File: src/rtl/uart_fifo_rd_ctrl_if.sv
// uart_fifo_rd_ctrl_if: read-side FIFO signals between the controller and memory/sync/serializer
interface uart_fifo_rd_ctrl_if #(
    parameter int DATA_WIDTH = 8,
    parameter int ADDR_WIDTH = 3
);
    logic [ADDR_WIDTH:0]   wptr_sync;
    logic [DATA_WIDTH-1:0] mem_data;
    logic                  ready;
    logic [ADDR_WIDTH-1:0] addr;
    logic [ADDR_WIDTH:0]   gptr;
    logic                  empty;
    logic [ADDR_WIDTH:0]   count;
    logic [DATA_WIDTH-1:0] data;
    logic                  valid;
    modport master (
        input  wptr_sync, mem_data, ready,
        output addr, gptr, empty, count, data, valid
    );
    modport slave (
        output wptr_sync, mem_data, ready,
        input  addr, gptr, empty, count, data, valid
    );
endinterface

File: src/rtl/uart_fifo_rd_ctrl.sv
// uart_fifo_rd_ctrl: async FIFO read-side pointers, empty/count flags and registered output stage
module uart_fifo_rd_ctrl #(
    parameter int DATA_WIDTH = 8,
    parameter int ADDR_WIDTH = 3
) (
    input  logic                    i_fifo_rd_clk,
    input  logic                    i_fifo_rd_rst_n,
    uart_fifo_rd_ctrl_if.master     rd
);
    localparam int PW = ADDR_WIDTH + 1;
    logic [PW-1:0]         rbin_q, rbin_d, rgray_q, rgray_d, count_q, count_d;
    logic                  empty_q, empty_d, valid_q, valid_d, pop;
    logic [DATA_WIDTH-1:0] data_q, data_d;
    function automatic logic [PW-1:0] g2b(input logic [PW-1:0] g);
        for (int i = 0; i < PW; i++) g2b[i] = ^(g >> i);
    endfunction
    // next-state: pop when memory has a word and the output stage is free or draining
    always_comb begin
        pop     = !empty_q && (!valid_q || rd.ready);
        rbin_d  = pop ? rbin_q + 1'b1 : rbin_q;
        rgray_d = rbin_d ^ (rbin_d >> 1);
        data_d  = pop ? rd.mem_data : data_q;
        valid_d = pop || (valid_q && !rd.ready);
        empty_d = rgray_d == rd.wptr_sync;
        count_d = g2b(rd.wptr_sync) - rbin_d;
    end
    // state registers, asynchronously cleared
    always_ff @(posedge i_fifo_rd_clk or negedge i_fifo_rd_rst_n) begin
        if (!i_fifo_rd_rst_n) begin
            rbin_q  <= '0;
            rgray_q <= '0;
            empty_q <= 1'b1;
            count_q <= '0;
            data_q  <= '0;
            valid_q <= 1'b0;
        end else begin
            rbin_q  <= rbin_d;
            rgray_q <= rgray_d;
            empty_q <= empty_d;
            count_q <= count_d;
            data_q  <= data_d;
            valid_q <= valid_d;
        end
    end
    assign rd.addr  = rbin_q[ADDR_WIDTH-1:0];
    assign rd.gptr  = rgray_q;
    assign rd.empty = empty_q;
    assign rd.count = count_q;
    assign rd.data  = data_q;
    assign rd.valid = valid_q;
endmodule

File: src/flat_wrapper.sv
// flat-port wrapper written by rule: the top's interface ports become plain ports
module uart_fifo_rd_ctrl_flat 
#(
    parameter int DATA_WIDTH = 8,
    parameter int ADDR_WIDTH = 3
)
  (i_fifo_rd_clk, i_fifo_rd_rst_n, rd_wptr_sync, rd_mem_data, rd_ready, rd_addr, rd_gptr, rd_empty, rd_count, rd_data, rd_valid);
  uart_fifo_rd_ctrl_if #(.DATA_WIDTH(DATA_WIDTH), .ADDR_WIDTH(ADDR_WIDTH)) rd_i ();
  input  logic i_fifo_rd_clk;
  input  logic i_fifo_rd_rst_n;
  input wire logic [$bits(rd_i.wptr_sync)-1:0] rd_wptr_sync;
  input wire logic [$bits(rd_i.mem_data)-1:0] rd_mem_data;
  input wire logic [$bits(rd_i.ready)-1:0] rd_ready;
  output wire logic [$bits(rd_i.addr)-1:0] rd_addr;
  output wire logic [$bits(rd_i.gptr)-1:0] rd_gptr;
  output wire logic [$bits(rd_i.empty)-1:0] rd_empty;
  output wire logic [$bits(rd_i.count)-1:0] rd_count;
  output wire logic [$bits(rd_i.data)-1:0] rd_data;
  output wire logic [$bits(rd_i.valid)-1:0] rd_valid;
  assign rd_i.wptr_sync = rd_wptr_sync;
  assign rd_i.mem_data = rd_mem_data;
  assign rd_i.ready = rd_ready;
  assign rd_addr = rd_i.addr;
  assign rd_gptr = rd_i.gptr;
  assign rd_empty = rd_i.empty;
  assign rd_count = rd_i.count;
  assign rd_data = rd_i.data;
  assign rd_valid = rd_i.valid;
  uart_fifo_rd_ctrl #(.DATA_WIDTH(DATA_WIDTH), .ADDR_WIDTH(ADDR_WIDTH)) u_core (.i_fifo_rd_clk(i_fifo_rd_clk), .i_fifo_rd_rst_n(i_fifo_rd_rst_n), .rd(rd_i));
endmodule
File: config.mk
export PLATFORM = asap7
export DESIGN_NAME = uart_fifo_rd_ctrl_flat
export DESIGN_NICKNAME = d
export VERILOG_FILES = /design/src/rtl/uart_fifo_rd_ctrl_if.sv /design/src/rtl/uart_fifo_rd_ctrl.sv /design/src/flat_wrapper.sv
export SDC_FILE = /design/constraint.sdc
export NUM_CORES = 1
export LEC_CHECK = 0
export ABC_CLOCK_PERIOD_IN_PS = 294
export BUFFER_PORTS_ARGS = -buffer_cell BUFx2_ASAP7_75t_R
export CAP_MARGIN = 20
export CELL_PAD_IN_SITES_DETAIL_PLACEMENT = 0
export CELL_PAD_IN_SITES_GLOBAL_PLACEMENT = 2
export CORE_ASPECT_RATIO = 1.25
export CORE_MARGIN = 1.5
export CORE_UTILIZATION = 36
export CORNER = BC
export CTS_BUF_LIST = BUFx16f_ASAP7_75t_R
export DETAILED_ROUTE_END_ITERATION = 8
export GPL_TIMING_DRIVEN = 0
export PLACE_DENSITY_LB_ADDON = 0.1
export SLEW_MARGIN = 20
export SYNTH_ARGS = -nofsm -noshare
export SYNTH_HDL_FRONTEND = slang
export SYNTH_SLANG_ARGS = --single-unit
File: constraint.sdc
# times in ps, capacitances in fF
create_clock -name i_fifo_rd_clk -period 294 [get_ports i_fifo_rd_clk]
set_input_delay 0 -clock i_fifo_rd_clk [delete_from_list [all_inputs] [get_ports i_fifo_rd_clk]]
set_output_delay 0 -clock i_fifo_rd_clk [all_outputs]
set_load 2 [all_outputs]
# --- Word-level counts from Yosys, hierarchy flattened ---
# Cells that the tools add are included.
word_totals:
  out_inout_bits: 21
  elab_cells: 22
  register_bits: 22
  input_bits: 15
classes:
  eq_ne: 1
  muxes: 1
  n_reduce_logical: 11
  n_bitwise: 1
  n_addsub: 2
ops:
  columns: ["operator", "n"]
  rows:
  - ["4-bit parity", 4]
  - ["4-bit by 1-bit adder with 4-bit output, second input constant", 1]
  - ["4-bit equality test", 1]
  - ["4-bit 2-to-1 mux", 1]
  - ["4-bit subtractor", 1]
  - ["4-bit by 3-bit XOR with 4-bit output", 1]
  - ["1-bit zero test", 3]
  - ["1-bit logical AND", 2]
  - ["1-bit logical OR", 2]

# --- Longest topological paths before layout ---
logic_depth:
  depth_word: 6
  ltp_mapped: 7
  mapped_depth_nobuf: 7

# --- Worst setup path before layout ---
# No wires, ideal clock.
synth_path:
  path_kind: "reg-to-reg"
  start: "register u_core.valid_q, in the netlist u_core.rd.valid"
  end: "register u_core.count_q[3], in the netlist u_core.rd.count[3]"
  required_time_ps: 279.3
  setup_time_ps: 14.7
  slack_ps: 84.3
  t_arrival_ps: 195.1
  path_stages_with_launch: 8
  synth_period_minus_slack_ps: 209.7
  n_path_buf: 1
  cell_sequence: "DFFASRHQNx1 OA21x2 BUFx6f AO21x2 OAI21x1 OR3x1 OA211x2 XOR2x2"
synth_via:
  elab_chain_len: 5
synth_rtl:
  columns: ["item", "line_no", "rtl"]
  rows:
  - ["start: declaration", "uart_fifo_rd_ctrl.sv:12", "logic empty_q, empty_d, valid_q, valid_d, pop;"]
  - ["start signal: assignment", "uart_fifo_rd_ctrl.sv:42", "valid_q <= valid_d;"]
  - ["1-bit zero test", "uart_fifo_rd_ctrl.sv:19", "pop = !empty_q && (!valid_q || rd.ready);"]
  - ["1-bit logical OR", "uart_fifo_rd_ctrl.sv:19", null]
  - ["1-bit logical AND", "uart_fifo_rd_ctrl.sv:19", null]
  - ["4-bit 2-to-1 mux", "uart_fifo_rd_ctrl.sv:20", "rbin_d = pop ? rbin_q + 1'b1 : rbin_q;"]
  - ["4-bit subtractor", "uart_fifo_rd_ctrl.sv:25", "count_d = g2b(rd.wptr_sync) - rbin_d;"]
  - ["named net u_core.count_d[3]", "uart_fifo_rd_ctrl.sv:11", "logic [PW-1:0] rbin_q, rbin_d, rgray_q, rgray_d, count_q, count_d;"]
  - ["end signal: assignment", "uart_fifo_rd_ctrl.sv:40", "count_q <= count_d;"]
  - ["end: declaration", "uart_fifo_rd_ctrl.sv:11", null]
# The timed path passes the listed nets, and every way through them passes these cells.
# A chain may end at the register's enable or synchronous reset.

# --- Worst setup path after layout ---
# Same ends and word-level chain as after synthesis.

==> metrics.log <==
[metrics] Synthesis Warnings: 1
[metrics] clock network fraction of total power: 18.3%
[metrics] final weighted congestion of routability-driven global placement: 0.4961
[metrics] kind of path behind the tightest hold check: input pin to async pin
[metrics] num ports: 36
[metrics] clock root cell: BUFx16f
[metrics] width of the die: 8.926 um
[metrics] total instance count after detailed placement: 210
[metrics] Mapped Area: 15.81 um^2
[metrics] Worst Setup Start Kind: register
[metrics] crit path launch: u_core.rd.valid
[metrics] mean post-synth cell area: 0.1520 um^2
[metrics] combinational cell fraction of total power: 53.4%
[metrics] post-route minimum period: 220.4 ps
[metrics] critical path cell sequence: OA21x2, BUFx6f, AO21x2, OAI21x1, OR3x1, OA211x2, XOR2x2
[metrics] reg2reg start: u_core.rd.valid
[metrics] Final period util: 74.96%
[metrics] Antenna diodes: 0
[metrics] total core area: 41.32 um^2
[metrics] Total Neg Setup Slack: 0 ps
[metrics] kind of critical path: register to register
[metrics] max-cap violations: 0
[metrics] Longest Clk Path Bufs: 2
[metrics] die footprint: 92.90 um^2
[metrics] area growth from synthesis to layout: 44.09%
[metrics] total CTS buffers: 3
[metrics] Post-Route Skew: 1.483 ps
[metrics] Placed Instance Area: 20.67 um^2
[metrics] routed wl M4: 29 um
[metrics] H-tree depth: 1
[metrics] final instance area: 22.77 um^2
[metrics] M3 routed WL: 148 um
[metrics] Post-Route Hold Slack: 0.6009 ps
[metrics] cell-internal power: 0.4899 mW
[metrics] number of cells upsized or downsized after cts: 0
[metrics] fraction of final layout cells with drive strength greater than 1: 50.28%
[metrics] Reg clk slew, reported paths: 8 ps
[metrics] post-route M2 wirelength: 108 um
[metrics] total track usage: 4.256%
[metrics] pin count of the biggest net entering global routing: 21
[metrics] Yosys cell types: 23
[metrics] Sequential Power Share: 28.3%
[metrics] Max Clk Rate: 4538 MHz
[metrics] areal power density over the cells: 32280 nW/um^2
[metrics] CP required: 309 ps
[metrics] Worst Path Arrival: 236 ps
[metrics] LEAKAGE: 11.74 nW
[metrics] clock latency of the later-clocked register in the worst-skew pair: 28 ps
[metrics] register bit total from synthesis: 21
[metrics] number of design rule violations left after detail routing: 0
[metrics] Hold Fails Final Rpt: 0
[metrics] number of standard cells in the final layout excluding fillers: 229
[metrics] wire length of the first global-routing pass: 499 um
[metrics] input/output buffers: 34
[metrics] final count of pins violating max slew: 0
[metrics] vias post-DR: 1069
[metrics] total number of clock tree sinks: 21
[metrics] Max transition margin: 79.45%
[metrics] biggest fanout along the worst timing path: 10
[metrics] number of cells produced by synthesis: 104
[metrics] Final setup viols: 0
[metrics] sequential-to-total area share from yosys stat: 50.37%
[metrics] transition time at the pin with the least slew margin: 65.75 ps
[metrics] Switching Share: 33.36%
[metrics] result of the run: finished clean
[metrics] total congestion overflow: 0
[metrics] number of post-CTS setup repair buffers: 0
[metrics] initial detailed-routing violation count: 28
[metrics] switching pwr: 0.2452 mW
[metrics] via count normalized by instance count: 4.668
[metrics] starting density of the core: 38.25%
[metrics] CTS tree: done
[metrics] drt wl/cell: 1.314 um
[metrics] net count reported at finish: 194
[metrics] peak ir drop on the vdd network: 9684 uV
[metrics] slowest stage delay, CP: 52 ps
[metrics] RSZ-0062 raised after global routing: no
[metrics] Post-DRT Antenna Nets: 0
[metrics] Detailed Routing Iterations Pass 1: 2
[metrics] via count of the first global-routing pass: 1144
[metrics] post-detail-place hpwl: 234.8 um
[metrics] number of core rows: 26
[metrics] total wire length: 301 um
[metrics] count of filler cells inserted in the layout: 234
[metrics] slowest CP cell: DFFASRHQNx1
[metrics] vertical extent of the die: 10.41 um
[metrics] element type at the critical path end: register
-- critical path: cells and delay by family, from the launching register on --
family | cells | cell delay [ps]
buf+inv | 1 | 16
flops | 1 | 52
xor+xnor | 1 | 25
compound gates | 4 | 89
simple gates | 1 | 24
-- state kept, by name (all words and copies together), names as in the netlist --
signal           flops
u_core.rbin_q        4
u_core.rd.count      4
u_core.rd.data       8
u_core.rd.empty      1
u_core.rd.gptr       3
u_core.rd.valid      1
-- layout make-up --
type / instances / area [um^2] / share of cell area [%]
buffer: 3 / 0.2916 / 1.280
clock buffer: 3 / 0.9623 / 4.225
clock inverter: 1 / 0.04374 / 0.1921
inverter: 24 / 1.050 / 4.609
multi-input combinational: 55 / 6.459 / 28.36
sequential: 21 / 7.961 / 34.96
tap: 52 / 1.516 / 6.658
tie: 21 / 0.9185 / 4.033
timing repair buffer: 49 / 3.572 / 15.68
-- stage by stage --
stage	utilization, %	setup WS [ps]	power [mW]
final	55.12	73.63	0.7351
after global routing	55.12	68.97	0.7634
after CTS	55.12	72.60	0.7440
after detailed placement	50.04	73.26	0.6037
after global placement	50.04	74.86	0.6012
after floorplan	-	84.27	0.5180
-- logic make-up after synthesis --
kind of cell / count (synthesis) / share of synthesized area (%)
buffers and inverters: 27 / 8.487
flip-flops: 21 / 50.37
AND/OR/NAND/NOR: 20 / 11.35
AO/OA/AOI/OAI: 18 / 11.90
XOR/XNOR: 16 / 16.33
adder cells (fa/ha/maj): 1 / 1.292
other: 1 / 0.2768
-- power by group through the flow --
stage                     Combinational, mW  Clock (mW)  Sequential [mW]
after floorplan                       0.310           0            0.208
after global placement                0.392           0            0.210
after detailed placement              0.394           0            0.210
after CTS                             0.399       0.136            0.208
after global routing                  0.414       0.139            0.211
final                                 0.393       0.135            0.208
-- cell usage in the layout, fill, tap and decap left out, types with 2 or more instances in the layout --
| master | synthesis | final |
|---|---|---|
| BUFx2 | 2 | 51 |
| INVx1 | 24 | 25 |
| OR2x2 | 5 | 5 |
| BUFx16f | 0 | 3 |
| AO21x1 | 4 | 4 |
| OA21x2 | 6 | 6 |
| XNOR2x2 | 10 | 10 |
| OAI21x1 | 5 | 5 |
| XOR2x2 | 5 | 5 |
| DFFASRHQNx1 | 21 | 21 |
| AND3x1 | 2 | 2 |
| AND2x2 | 5 | 5 |
| NAND2x1 | 3 | 3 |
| OR3x1 | 2 | 2 |
| TIEHIx1 | 1 | 21 |
-- layer usage --
metal	track usage (%)	part of all wire [%]	vias up
M7	0	0	-
M6	0	0	0
M5	1.764	5.0	0
M4	2.189	9.6	20
M3	8.757	49	54
M2	8.044	36	564
M1	-	-	431
-- cells in the mapped netlist (all sizes together) --
cell type	n	area share, %
AND2	5	2.8
AND3	2	1.1
AND4	1	0.74
AO21	5	2.9
AOI21	1	0.74
BUF	3	1.8
DFFASRHQN	21	50
FA	1	1.3
INV	24	6.6
NAND2	3	1.7
NOR2	1	0.55
OA21	6	3.9
OA211	1	0.74
OAI21	5	3.7
OR2	5	2.8
OR3	2	1.1
OR4	1	0.65
TIEHI	1	0.28
XNOR2	11	11
XOR2	5	5.1
-- worst paths after layout --
| kind | endpoint | slack (ps) | cells past startpoint |
|---|---|---|---|
| min in group i_fifo_rd_clk | u_core.rd.empty | 4 | 3 |
| max in group asynchronous | u_core.rd.data[4] | 248 | 5 |
| max | u_core.rd.count[3] | 74 | 7 |
| min reg2reg | u_core.rd.valid | 46 | 1 |
| min | u_core.rd.empty | 0.6 | 4 |
| max reg2reg | u_core.rd.count[3] | 74 | 7 |
-- timing repair --
action / in CTS / in global routing
setup endpoints to repair: 0 / 0
endpoints found under the hold margin: 31 / 0
hold buffers: 15 / 0
No activity file was read; power rests on OpenSTA's default activity.
